==> config.mk <==
export PLATFORM = ihp-sg13g2
export DESIGN_NAME = spi_arbiter
export DESIGN_NICKNAME = d
export VERILOG_FILES = /design/src/rtl/spi_arbiter.sv
export SDC_FILE = /design/constraint.sdc
export NUM_CORES = 1
export LEC_CHECK = 0
export BUFFER_PORTS_ARGS = -buffer_cell sg13g2_buf_2
export CELL_PAD_IN_SITES_DETAIL_PLACEMENT = 1
export CELL_PAD_IN_SITES_GLOBAL_PLACEMENT = 1
export CORE_UTILIZATION = 38
export CTS_CLUSTER_SIZE = 4
export DETAILED_ROUTE_END_ITERATION = 7
export PLACE_DENSITY = 0.86
export SLEW_MARGIN = 0
export SYNTH_ARGS = -nofsm -noshare
export SYNTH_HDL_FRONTEND = slang
export SYNTH_SLANG_ARGS = --single-unit
==> constraint.sdc <==
create_clock -name clk -period 2.75 [get_ports clk]
set_clock_uncertainty 0.1 [all_clocks]
set_input_delay 0.275 -clock clk [delete_from_list [all_inputs] [get_ports clk]]
set_output_delay 0.275 -clock clk [all_outputs]
set_load 0.02 [all_outputs]
==> src/rtl/spi_arbiter.sv <==
// spi_arbiter: round-robin sharing of one spi_drv master among N_REQ requesters.
// Grants one request at a time, sequences the spi_drv command port, returns MISO.
//
// Ports:
//   clk, sreset                  clock, synchronous active-high reset
//   req, req_tx_data, req_n_clks per-requester request level, TX word, bit count
//   grant, done, err             one-hot single-cycle pulses back to requesters
//   rx_data                      received word, length-masked, held until next completion
//   active_id, busy              current/last granted requester, transfer in progress
//   spi_start_cmd, spi_tx_data,
//   spi_n_clks                   command to spi_drv
//   spi_rdy, spi_rx_miso         status and received word from spi_drv
module spi_arbiter #(
    parameter int N_REQ      = 4,
    parameter int SPI_MAXLEN = 16,
    parameter int CW         = $clog2(SPI_MAXLEN) + 1,
    localparam int IW        = $clog2(N_REQ)
) (
    input  logic                        clk,
    input  logic                        sreset,
    input  logic [N_REQ-1:0]            req,
    input  logic [N_REQ*SPI_MAXLEN-1:0] req_tx_data,
    input  logic [N_REQ*CW-1:0]         req_n_clks,
    output logic [N_REQ-1:0]            grant,
    output logic [N_REQ-1:0]            done,
    output logic [N_REQ-1:0]            err,
    output logic [SPI_MAXLEN-1:0]       rx_data,
    output logic [IW-1:0]               active_id,
    output logic                        busy,
    output logic                        spi_start_cmd,
    output logic [SPI_MAXLEN-1:0]       spi_tx_data,
    output logic [CW-1:0]               spi_n_clks,
    input  logic                        spi_rdy,
    input  logic [SPI_MAXLEN-1:0]       spi_rx_miso
);

    typedef enum logic [2:0] {
        IDLE,
        START,
        WAIT_BUSY,
        WAIT_DONE,
        RESP
    } state_t;

    localparam logic [SPI_MAXLEN:0] ONE = 1;

    state_t              state;
    state_t              state_nxt;
    logic [IW-1:0]       rr_ptr;
    logic [IW-1:0]       win;
    logic [IW-1:0]       win_inc;
    logic                win_vld;
    logic [CW-1:0]       win_len;
    logic                win_legal;
    logic                arb;
    logic [CW-1:0]       cur_len;
    logic                err_q;
    logic [IW-1:0]       err_id;
    logic [SPI_MAXLEN:0] len_ones;

    // Search from rr_ptr upward with wrap; descending loop lets the
    // nearest candidate overwrite the farther ones.
    always_comb begin
        win     = '0;
        win_vld = 1'b0;
        for (int k = N_REQ - 1; k >= 0; k--) begin
            if (req[(int'(rr_ptr) + k) % N_REQ]) begin
                win     = IW'((int'(rr_ptr) + k) % N_REQ);
                win_vld = 1'b1;
            end
        end
    end

    assign win_len   = req_n_clks[win*CW +: CW];
    assign win_legal = (win_len != '0) && (win_len <= CW'(SPI_MAXLEN));
    assign win_inc   = (win == IW'(N_REQ - 1)) ? '0 : win + 1'b1;
    assign arb       = (state == IDLE) && spi_rdy && win_vld;

    // Ones below the transfer length; a full-length transfer keeps every bit.
    assign len_ones = (ONE << cur_len) - ONE;

    always_comb begin
        state_nxt     = state;
        grant         = '0;
        done          = '0;
        err           = '0;
        busy          = 1'b1;
        spi_start_cmd = 1'b0;
        unique case (state)
            IDLE: begin
                busy = 1'b0;
                if (arb && win_legal) begin
                    state_nxt = START;
                end
            end
            START: begin
                spi_start_cmd     = 1'b1;
                grant[active_id]  = 1'b1;
                state_nxt         = WAIT_BUSY;
            end
            WAIT_BUSY: begin
                if (!spi_rdy) begin
                    state_nxt = WAIT_DONE;
                end
            end
            WAIT_DONE: begin
                if (spi_rdy) begin
                    state_nxt = RESP;
                end
            end
            RESP: begin
                done[active_id] = 1'b1;
                state_nxt       = IDLE;
            end
            default: begin
                state_nxt = IDLE;
            end
        endcase
        // A rejected request is answered from IDLE, never overlapping START.
        if (err_q) begin
            grant[err_id] = 1'b1;
            err[err_id]   = 1'b1;
        end
    end

    always_ff @(posedge clk) begin
        if (sreset) begin
            state       <= IDLE;
            rr_ptr      <= '0;
            active_id   <= '0;
            cur_len     <= '0;
            err_q       <= 1'b0;
            err_id      <= '0;
            rx_data     <= '0;
            spi_tx_data <= '0;
            spi_n_clks  <= '0;
        end else begin
            state <= state_nxt;
            err_q <= 1'b0;
            if (arb) begin
                rr_ptr <= win_inc;
                if (win_legal) begin
                    spi_tx_data <= req_tx_data[win*SPI_MAXLEN +: SPI_MAXLEN];
                    spi_n_clks  <= win_len;
                    cur_len     <= win_len;
                    active_id   <= win;
                end else begin
                    err_q  <= 1'b1;
                    err_id <= win;
                end
            end
            if (state == START) begin
                spi_tx_data <= '0;
                spi_n_clks  <= '0;
            end
            if ((state == WAIT_DONE) && spi_rdy) begin
                rx_data <= spi_rx_miso & len_ones[SPI_MAXLEN-1:0];
            end
        end
    end

endmodule

## Word-level counts from Yosys, hierarchy flattened

Index checks and enable logic that the tools add are counted.
W data, S select, Z words.

- Bits in registers: 52
- Bits in latches: 0
- Bits in writable memories: 0
- Bits in read-only memories: 0
- Bits of input ports: 107
- Output and inout bits: 53
- Logic and storage cells: 94
- Memories: 0

- Add/subtract/negate cells: 5
- Multiply operators: 1
- Divide/modulo/power cells: 0
- Order comparisons: 9
- Eq/ne operators: 8
- Shifts and indexed selects: 3
- Muxes and demuxes: 35
- Bitwise operators: 7
- Reductions and logical operators: 17

Operators with widths:

| operator | count |
|---|---|
| $shiftx A64 B7 Y16 | 1 |
| $shiftx A20 B6 Y5 | 1 |
| $and A16 B16 Y16 | 1 |
| $mux W1 | 16 |
| $mux W4 | 4 |
| $shl A1 B5 Y16 const A | 1 |
| $sub A16 B1 Y16 const B | 1 |
| $lt A3 B4 Y1 const B | 3 |
| $pmux W3 S4 | 1 |
| $mux W2 | 5 |
| $reduce_or A2 Y1 | 5 |
| $lt A2 B3 Y1 const B | 3 |
| $mux W3 | 3 |
| $bmux W1 S2 | 4 |
| $logic_and A1 B1 Y1 | 7 |
| $eq A3 B2 Y1 const B | 2 |
| $le A5 B5 Y1 const B | 1 |
| $mul A2 B3 Y5 const B | 1 |
| $reduce_bool A5 Y1 | 1 |
| $add A2 B1 Y2 const B | 2 |
| $add A2 B2 Y2 const B | 2 |
| $demux W1 S2 | 2 |
| $ge A2 B1 Y1 const B | 2 |
| $ne A2 B2 Y1 const B | 2 |
| 10 further kinds | 14 |

## Logic depth before layout (Yosys ltp)

Gate-level depths: netlist of run 1.

- Depth in word-level cells: 17
- Depth in mapped cells: 9
- Depth with buffers taken out: 7

## Worst setup path after synthesis of run 1

OpenSTA, ideal clock, no wires.

- Path kind: register to register
- From: reg rr_ptr[1]
- To: reg spi_n_clks[0]
- Setup time: 0.118 ns
- Data arrival time: 1.704 ns
- Data required time: 2.532 ns
- Setup slack: 0.828 ns
- Cell stages (with the launch flop): 9
- Buffers on the path: 2
- Clock period less this slack: 1.922 ns
- Cells stage by stage: dfrbpq_1 > mux2_1 > a221oi_1 > buf_2 > mux4_1 > nor4_2 > mux2_2 > buf_8 > mux2_1

- Word-level cells in the longest chain between the ends: 13
- Elaborated cells on any way between the ends: 29
- Classes of those cells: 3 x add/sub; 1 x mul; 1 x order compare; 1 x shift; 19 x mux; 4 x reduce/logical

Ends and longest elaborated chain:

| element | RTL line | source |
|---|---|---|
| start: declaration | 49 | `logic [IW-1:0] rr_ptr;` |
| start signal: assignment | 141 | `rr_ptr <= win_inc;` |
| $add A2 B2 Y2 | 67, 68 |  |
| $bmux W1 S2 | 67 | `if (req[(int'(rr_ptr) + k) % N_REQ]) begin` |
| $mux W1 (not written as such) (2 in a row) | 67 |  |
| $mux W2 (4 in a row) | 67 |  |
| $mul A2 B3 Y5 | 74 | `assign win_len = req_n_clks[win*CW +: CW];` |
| $shiftx A20 B6 Y5 | 74 |  |
| $le A5 B5 Y1 / $reduce_bool A5 Y1 (equally long branches) | 75 | `assign win_legal = (win_len != '0) && (win_len <= CW'(SPI_MAXLEN));` |
| $logic_and A1 B1 Y1 | 75 |  |
| $reduce_and A2 Y1 (no source line) | n/a |  |
| end signal: assignment | 144 | `spi_n_clks <= win_len;` |
| end: declaration | 32 | `output logic [CW-1:0] spi_n_clks,` |

Several ways; a longest one is shown, not always the timed one. The select of a mux whose other input is x is not followed.
A chain may end at the register's enable or synchronous reset.

## Final worst setup path of run 1

- From: reg rr_ptr[1]
- To: reg spi_tx_data[4]

- Word-level cells in the longest chain between the ends: 13
- Elaborated cells on any way between the ends: 30
- Classes of those cells: 3 x add/sub; 1 x mul; 1 x order compare; 2 x shift; 19 x mux; 4 x reduce/logical

Ends and longest elaborated chain:

| element | RTL line | source |
|---|---|---|
| $add A2 B2 Y2 | 67, 68 |  |
| $bmux W1 S2 | 67 |  |
| $mux W1 (not written as such) (2 in a row) | 67 |  |
| $mux W2 (4 in a row) | 67 |  |
| $mul A2 B3 Y5 | 74 |  |
| $shiftx A20 B6 Y5 | 74 |  |
| $le A5 B5 Y1 / $reduce_bool A5 Y1 (equally long branches) | 75 |  |
| $logic_and A1 B1 Y1 | 75 |  |
| $reduce_and A2 Y1 (no source line) | n/a |  |
| end signal: assignment | 143 | `spi_tx_data <= req_tx_data[win*SPI_MAXLEN +: SPI_MAXLEN];` |
| end: declaration | 31 | `output logic [SPI_MAXLEN-1:0] spi_tx_data,` |

Several ways; a longest one is shown, not always the timed one. The select of a mux whose other input is x is not followed.

==> results.md, run 1 <==
- Seq/Total Area, Yosys: roughly 44%
- Cts repair resizes: 0
- Setup TNS: 0 ns
- Row count: 32
- Clock Path Buffers: 2
- Clock-pin slew on the worst setup and hold paths: 0.05 ns
- Power per cell area: 249 nW/um2
- First-pass GRT wire length: about 24,000 um
- Fin. Hold Viols: 0
- Total CTS buffers: 9
- Die ar.: approximately 25,000 um2
- Highest clock rate: around 420 MHz
- I/O Pins: between 150 and 200
- Hold-fix buffers, CTS: 0
- WS Path Type: register to register
- Hold Crit Class: input port to register
- Fin cells: 546
- RSZ-0062 raised after global routing: no
- Post-synthesis cell area: between 5000 and 6000 um2
- Critical-path top delay cell: mux4_1
- Slew Viols, Final: 0
- Drt drc: 0
- Root Buffer: buf_4
- CTS tree: built
- Slowest stage delay, CP: between 0.3 and 0.4 ns
- Hold slack final: 0.100 ns
- Layout cell share with drive strength beyond 1: a little under a third
- CTS sink count: 52
- Clk Latency, worst-skew pair: 0.24 ns
- CP Max Fanout: 8
- Port-buffer cells: between 150 and 200
- Largest net degree at the start of global routing: 9
- Period utilization: between 80% and 90%
- Via count: ~2,800
- Compound-gate portion of the synthesized area: between 5 and 6%
- Tap cells: 0
- Headroom to the max-slew limit: a little under nine tenths
- Final Total Pwr: roughly 0.0019 W
- Cell breakdown of the critical path: mux2_1, a221oi_1, buf_1, buf_1, mux4_1, or2_1, mux2_2, buf_1, mux2_1
- Slew @ Worst Pin: ~0.37 ns
- Die span in x: about 160 um
- Layout area overhead: 33.2%
- H-Tree Depth: 3
- Setup violators final: 0
- Initial core utilization: ~40%
- P_leak: about 430 nW
- Yosys reg bits: 52
- Mux cell area share after synthesis: a little under a quarter
- Vias in the first global route: roughly 3,300
- Place WS: ~0.32 ns
- Chip height: approximately 160 um
- Mapped Avg Cell Area: 18.4 um2
- Max-fanout violation count: 0
- Ys Warns: 1
- Iter 0 DRT Violations: roughly 140
- Area fraction in and, or, nand and nor cells after synthesis: between 20% and 30%
- Grt total ovfl: 0
- Worst EP required: around 2.8 ns
- Synth area leaders: dfrbpq_1, mux4_1, mux2_1
- Crit path time final: approximately 2.4 ns
- Main combinational cell family by area after synthesis: multiplexers
- CP Launch Type: register
- Yosys cell types: 32
- XOR/XNOR Fraction of Synth Area: less than 1%
- Post-DP HPWL: 13,200 um
- Status: finished clean
- Max Cap Viol: 0
- Area share of the largest cell type after synthesis: a little over two fifths
- First-pass DRT Iterations: 4
- Cells after DPL: around 530
- Cell taking the most area after synthesis: dfrbpq_1
- Core Box Area: between 10,000 and 15,000 um2
- Worst VDD drop: 0.00359 V
- Routed WL: ~15,000 um
- Final WS setup: 0.348 ns
- Antenna Nets Post-Route: 0
- Worst EP arrival: 2.42 ns
- Global Route Usage Sum: under 10%
- Nets: between 600 and 700
- Ant. Diodes: 0
- Placer Congestion: approximately 0.65
- Element type at the critical path end: register
- Cell repeated most along the worst path: buf_1
- Initial antenna violation count: 0
- Via-per-instance ratio: around 5.2
- Post-CTS setup buffers: 0
- Cell count after synthesis: 317
- Post-DR wirelength/cell: approximately 28 um
## synthesized netlist by cell type (all sizes together)
library cell and instances:
a22oi 3, dfrbpq 52, buf 20, and2 38
a21o 2, mux2 32, nand4 2, or2 10
nand3b 2, nor3 7, nand2 18, tiehi 1
a221oi 2, and3 2, nand3 10, o21ai 7
nor2b 14, mux4 21, xor2 1, or3 2
nand2b 9, a21oi 21, inv 8, nor4 2
nor2 31
## cell families after synthesis
logic type,after synthesis
mux,53
flops,52
compound gates,35
buf+inv,28
other cells,1
simple gates,147
xor+xnor,1
## metrics by stage
step,area [um2],util (%)
6_report,7780,52.2
5_1_grt,7780,52.2
4_1_cts,7780,52.2
3_5_place_dp,7630,51.1
3_3_place_gp,7630,51.1
2_1_floorplan,6210,-
## final timing paths
| path | start | to | slack (ns) | cells after the start |
|---|---|---|---|---|
| worst min-delay path | sreset | rx_data[11] | 0.10 | 2 |
| worst min register to register | rx_data[14] | rx_data[14] | 0.20 | 2 |
| worst max register to register | rr_ptr[1] | spi_tx_data[4] | 0.35 | 9 |
| worst max-delay path | rr_ptr[1] | spi_tx_data[4] | 0.35 | 9 |
## report_power, final
part,internal (W),total [W],switching (W)
sequential,0.00110,0.00113,0.0000304
combinational,0.000287,0.000508,0.000221
clock,0.000125,0.000297,0.000172
## state kept, by name (all words and copies together) (netlist names)
| name | flops |
|---|---|
| active_id | 2 |
| state | 3 |
| err_id | 2 |
| err_q | 1 |
| spi_n_clks | 5 |
| rr_ptr | 2 |
| rx_data | 16 |
| spi_tx_data | 16 |
| cur_len | 5 |
## layout by cell type (no fill, tap or decap), types with 3 or more instances in the layout
master,netlist,final
nand3_1,10,10
a21oi_1,21,21
inv_1,8,12
and2_1,38,38
mux4_1,21,21
mux2_1,31,31
dfrbpq_1,52,52
buf_4,2,9
nor2b_1,14,14
buf_2,2,159
tiehi,1,52
nand2b_1,9,9
a22oi_1,3,3
nand2_1,17,17
nor2_1,30,30
o21ai_1,7,7
buf_1,13,26
nor3_1,7,7
or2_1,10,10
## metal layers
layer	routed length [um]	track usage, %	part of all wire (%)
Metal4	105	0	0.68
Metal2	7920	19.8	51
Metal3	7370	13.7	48
Metal5	0	0	0
## worst max-delay path: cells and delay by family, from the launching register on
kind,cells,cell delay [ns]
compound gates,1,0.17
buf+inv,3,0.72
flops,1,0.24
mux,4,0.90
simple gates,1,0.15
## final cells by class
cell class | instances | area [um2]
tie | 52 | 377
clock inverter | 4 | 21.8
clock buffer | 9 | 131
fill | 1040 | 7140
inverter | 8 | 43.5
multi-input combinational | 236 | 3030
timing repair buffer | 185 | 1630
sequential | 52 | 2550
(Power assumes the default switching activity.)
==> run 2: changes to the inputs <==
Settings changed: CELL_PAD_IN_SITES_DETAIL_PLACEMENT 1 to default, CELL_PAD_IN_SITES_GLOBAL_PLACEMENT 1 to default, CORE_UTILIZATION 38 to 49.
==> results.md, run 2 (synthesis results as in run 1) <==
- Status: finished clean
- Row count: 28
- Total CTS buffers: 9
- Iter 0 DRT Violations: between 100 and 150
- Setup TNS: 0 ns
- Worst EP arrival: 2.43 ns
- Global Route Usage Sum: about 9%
- Worst hold start: spi_rx_miso[7]
- Highest clock rate: between 400 and 500 MHz
- Clock Path Buffers: 2
- Commonest cells after routing, fill and taps aside: buf_2, dfrbpq_1, tiehi
- R2R Path Start: rr_ptr[1]
- CTS tree: built
- Core Box Area: 11,500 um2
- CP Buf/Inv Count: 2
- Biggest regs: rx_data x16, spi_tx_data x16
- Nets: 649
- Clock-pin slew on the worst setup and hold paths: roughly 0.060 ns
- CP Launch Type: register
- Slew Viols, Final: 0
- Fill cell count: between 500 and 600
- Vias in the first global route: 3,155
- H-Tree Depth: 3
- Fin. Hold Viols: 0
- Power per cell area: 247 nW/um2
- Die span in x: around 140 um
- Routed Metal4 length: ~280 um
- Worst VDD drop: around 0.0026 V
- Tap cells: 0
- Routed WL: 13,800 um
- Post-CTS setup buffers: 0
- Die ar.: 20,800 um2
- Routed Metal2 length: around 6900 um
- Largest net degree at the start of global routing: 9
- Final Cell Area: about 8000 um2
- Worst setup path start: rr_ptr[1]
- Drt drc: 0
- Slew @ Worst Pin: around 0.3 ns
- Via-per-instance ratio: between 5 and 6
- Placed Area: approximately 7600 um2
- CTS sink count: 52
- Via count: 2,875
- Top cell family by delay on the critical path: multiplexers
- Layout area overhead: 33.0%
- CP Max Fanout: 8
- WS Path Type: register to register
- Element type at the critical path end: register
- RSZ-0062 raised after global routing: no
- Setup violators final: 0
- Initial core utilization: 50.9%
- Initial antenna violation count: 0
- Hold slack final: approximately 0.12 ns
- Cts repair resizes: 0
- Hold-fix buffers, CTS: 0
- Max Cap Viol: 0
- First-pass DRT Iterations: 4
- Layout cell share with drive strength beyond 1: between 30% and 40%
- Final Total Pwr: just under 0.002 W
- I/O Pins: 160
- Metal3 wire length: between 6000 and 7000 um
- Ant. Diodes: 0
- Clk Latency, worst-skew pair: 0.23 ns
- P_leak: 279 nW
- Hold Crit Class: input port to register
- Max-fanout violation count: 0
- Crit path time final: approximately 2.4 ns
- Post-DR wirelength/cell: 25.3 um
- Port-buffer cells: around 160
- Placer Congestion: approximately 0.65
- Period utilization: roughly 88%
- Root Buffer: buf_4
- First-pass GRT wire length: 21,400 um
- Worst EP required: between 2 and 3 ns
- Commonest non-fill, non-tap cell in the layout: buf_2
- Headroom to the max-slew limit: 87.7%
- Post-DP HPWL: between 10,000 and 15,000 um
- Cell breakdown of the critical path: mux2_1, a221oi_1, buf_1, mux4_1, nor4_2, mux2_2, buf_1, mux2_1
- Critical-path top delay cell: mux4_1
- Grt total ovfl: 0
- Antenna Nets Post-Route: 0
- Slowest stage delay, CP: roughly 0.33 ns
- Chip height: 144 um
-- run 2: cell count changes in the layout (fill, tap and decap cells not counted) --
| cell | change |
|---|---|
| buf_1 | -2 |
-- run 2: area by class of cell --
cell class / instances / area, um2 / area share [%]
clock buffers: 9 / 131 / 1.68
multi-input cells: 236 / 3030 / 39.0
repair buffers: 183 / 1620 / 20.8
flip-flops and latches: 52 / 2550 / 32.8
tie cells: 52 / 377 / 4.86
clock inverters: 4 / 21.8 / 0.280
inverters: 8 / 43.5 / 0.561
-- run 2: worst min-delay path, cell delays in order --
cell and delay, ns:
buf_2 0.06, nand3_1 0.04, a21oi_1 0.05
-- run 2: final timing paths --
| kind | cells past startpoint | to | slack [ns] |
|---|---|---|---|
| hold / removal | 3 | rx_data[7] | 0.12 |
| hold reg to reg | 2 | rx_data[9] | 0.20 |
| setup / recovery | 8 | spi_tx_data[0] | 0.33 |
| setup reg to reg | 8 | spi_tx_data[0] | 0.33 |
-- run 2: stage by stage --
stage                     instances  worst slack, ns  utilization (%)
after floorplan                 368            0.828                -
after global placement          531            0.394             66.3
after detailed placement        531            0.292             66.3
after CTS                       544            0.343             67.7
after global routing            544            0.184             67.7
final                           544            0.330             67.7
-- run 2: layer usage --
metal   GRT usage [%]  vias up  part of all wire (%)
Metal1              -     1571                     -
Metal2           22.2     1247                    50
Metal3           15.0       57                    48
Metal4              0        0                   2.0
Metal5              0        -                     0
-- run 2: report_power, final --
| group | switching (W) | total, W | internal (W) |
|---|---|---|---|
| Combinational | 0.000215 | 0.000502 | 0.000286 |
| Sequential | 0.0000305 | 0.00113 | 0.00110 |
| Clock | 0.000162 | 0.000287 | 0.000125 |
==> run 3: changes to the inputs <==
Settings changed: CELL_PAD_IN_SITES_DETAIL_PLACEMENT from default to 0, CELL_PAD_IN_SITES_GLOBAL_PLACEMENT from default to 1, CORE_UTILIZATION 49 to 38.
==> results.md, run 3 (synthesis results as in run 1) <==
- Sw Ratio: a little over a fifth
- Die ar.: 25,300 um2
- Max Cap Viol: 0
- CP Launch Type: register
- P_leak: between 400 and 500 nW
- Clock Path Buffers: 2
- H-Tree Depth: 3
- First-pass GRT wire length: 22,100 um
- Placer Congestion: around 0.65
- Highest clock rate: between 400 and 500 MHz
- Combinational share of power: a little over a quarter
- Via-per-instance ratio: 5.21
- Global Route Metal4 Usage: 0%
- First-pass DRT Iterations: 5
- Biggest regs: rx_data x16, spi_tx_data x16
- Clk Latency, worst-skew pair: 0.24 ns
- Seq pwr share: between 50% and 60%
- Setup violators final: 0
- Element type at the critical path end: register
- Metal3 Usage GRT: between 10% and 20%
- Int Pwr: around 0.0015 W
- Commonest cells after routing, fill and taps aside: buf_2, dfrbpq_1, tiehi
- Largest net degree at the start of global routing: 9
- Global Route Usage Sum: under 10%
- Initial antenna violation count: 0
- Power per cell area: 247 nW/um2
- Ant. Diodes: 0
- I/O Pins: 160
- RSZ-0062 raised after global routing: no
- Post-CTS setup buffers: 0
- Via count: 2,842
- Slew Viols, Final: 0
- Iter 0 DRT Violations: 120
- Drt drc: 0
- Core Box Area: 14,900 um2
- Period utilization: between 80% and 90%
- Initial core utilization: between 30 and 40%
- WS Path Type: register to register
- Post-DP HPWL: 12,300 um
- Chip height: around 160 um
- Status: finished clean
- Cts repair resizes: 0
- Post-DR wirelength/cell: approximately 26 um
- Routed WL: 14,300 um
- Port-buffer cells: 159
- Root Buffer: buf_4
- GR Util Metal2: between 10% and 20%
- Clock-pin slew on the worst setup and hold paths: about 0.05 ns
- Tap cells: 0
- NetSw: slightly above 0.0004 W
- Vias in the first global route: 3,145
- Worst VDD drop: 0.00301 V
- Die span in x: 159 um
- CTS tree: built
- Max-fanout violation count: 0
- Row count: 32
- Nets: about 650
- Worst EP arrival: around 2.3 ns
- Headroom to the max-slew limit: between 80% and 90%
- Total CTS buffers: 9
- Hold Crit Class: input port to register
- Fin. Hold Viols: 0
- Commonest non-fill, non-tap cell in the layout: buf_2
- Crit path time final: roughly 2.3 ns
- Post-layout util: between 50% and 60%
- Hold-fix buffers, CTS: 0
- CP Max Fanout: 8
- Grt total ovfl: 0
- Clk pwr share: between 10% and 20%
- Layout area overhead: 33.2%
- Busiest layer in global routing: Metal2
- CTS sink count: 52
- Worst EP required: around 2.8 ns
- Layout cell share with drive strength beyond 1: 31.5%
- Slew @ Worst Pin: 0.374 ns
- Antenna Nets Post-Route: 0
- Setup TNS: 0 ns
[run 3: cell types whose count changed in the layout (fill, tap and decap cells not counted)]
cell and delta:
buf_1 +2
[run 3: worst max-delay path, stage by stage (launching register included)]
cell and delay (ns):
dfrbpq_1 0.24, mux2_1 0.18, a221oi_1 0.14, buf_1 0.26
buf_1 0.28, mux4_1 0.32, or2_1 0.13, mux2_2 0.19
buf_1 0.19, mux2_1 0.18
[run 3: cell type report]
cell class | count | area (um2)
flip-flops and latches | 52 | 2550
inverters | 8 | 43.5
tie cells | 52 | 377
repair buffers | 185 | 1630
multi-input cells | 236 | 3030
clock inverters | 4 | 21.8
fillers | 900 | 7140
clock buffers | 9 | 131
[run 3: path summary, 6_finish.rpt]
| kind | startpoint | end | slack (ns) | cells past startpoint |
|---|---|---|---|---|
| max | rr_ptr[1] | spi_tx_data[4] | 0.43 | 9 |
| min | sreset | rx_data[11] | 0.10 | 2 |
| max reg2reg | rr_ptr[1] | spi_tx_data[4] | 0.43 | 9 |
| min reg2reg | rx_data[11] | rx_data[11] | 0.20 | 2 |
[run 3: power by group through the flow]
stage / Combinational [W] / Sequential, W / Clock [W]
after floorplan: 0.000355 / 0.00116 / 0
after global placement: 0.000496 / 0.00115 / 0
after detailed placement: 0.000505 / 0.00115 / 0
after CTS: 0.000506 / 0.00113 / 0.000302
after global routing: 0.000548 / 0.00114 / 0.000329
final: 0.000504 / 0.00113 / 0.000290
[run 3: through the flow]
step | area (um2) | power, W | std cells | hold WS [ns] | worst slack (ns)
final | 7780 | 0.00193 | 546 | 0.104 | 0.429
after global routing | 7780 | 0.00201 | 546 | 0.0800 | 0.291
after CTS | 7780 | 0.00194 | 546 | 0.0982 | 0.417
after detailed placement | 7630 | 0.00165 | 533 | 0.187 | 0.365
after global placement | 7630 | 0.00164 | 533 | 0.183 | 0.429
after floorplan | 6210 | 0.00152 | 368 | 0.191 | 0.828
[run 3: routing by layer]
layer	vias to the layer above	wire, um
Metal5	-	0
Metal4	0	128
Metal3	31	7240
Metal2	1232	6930
Metal1	1579	-
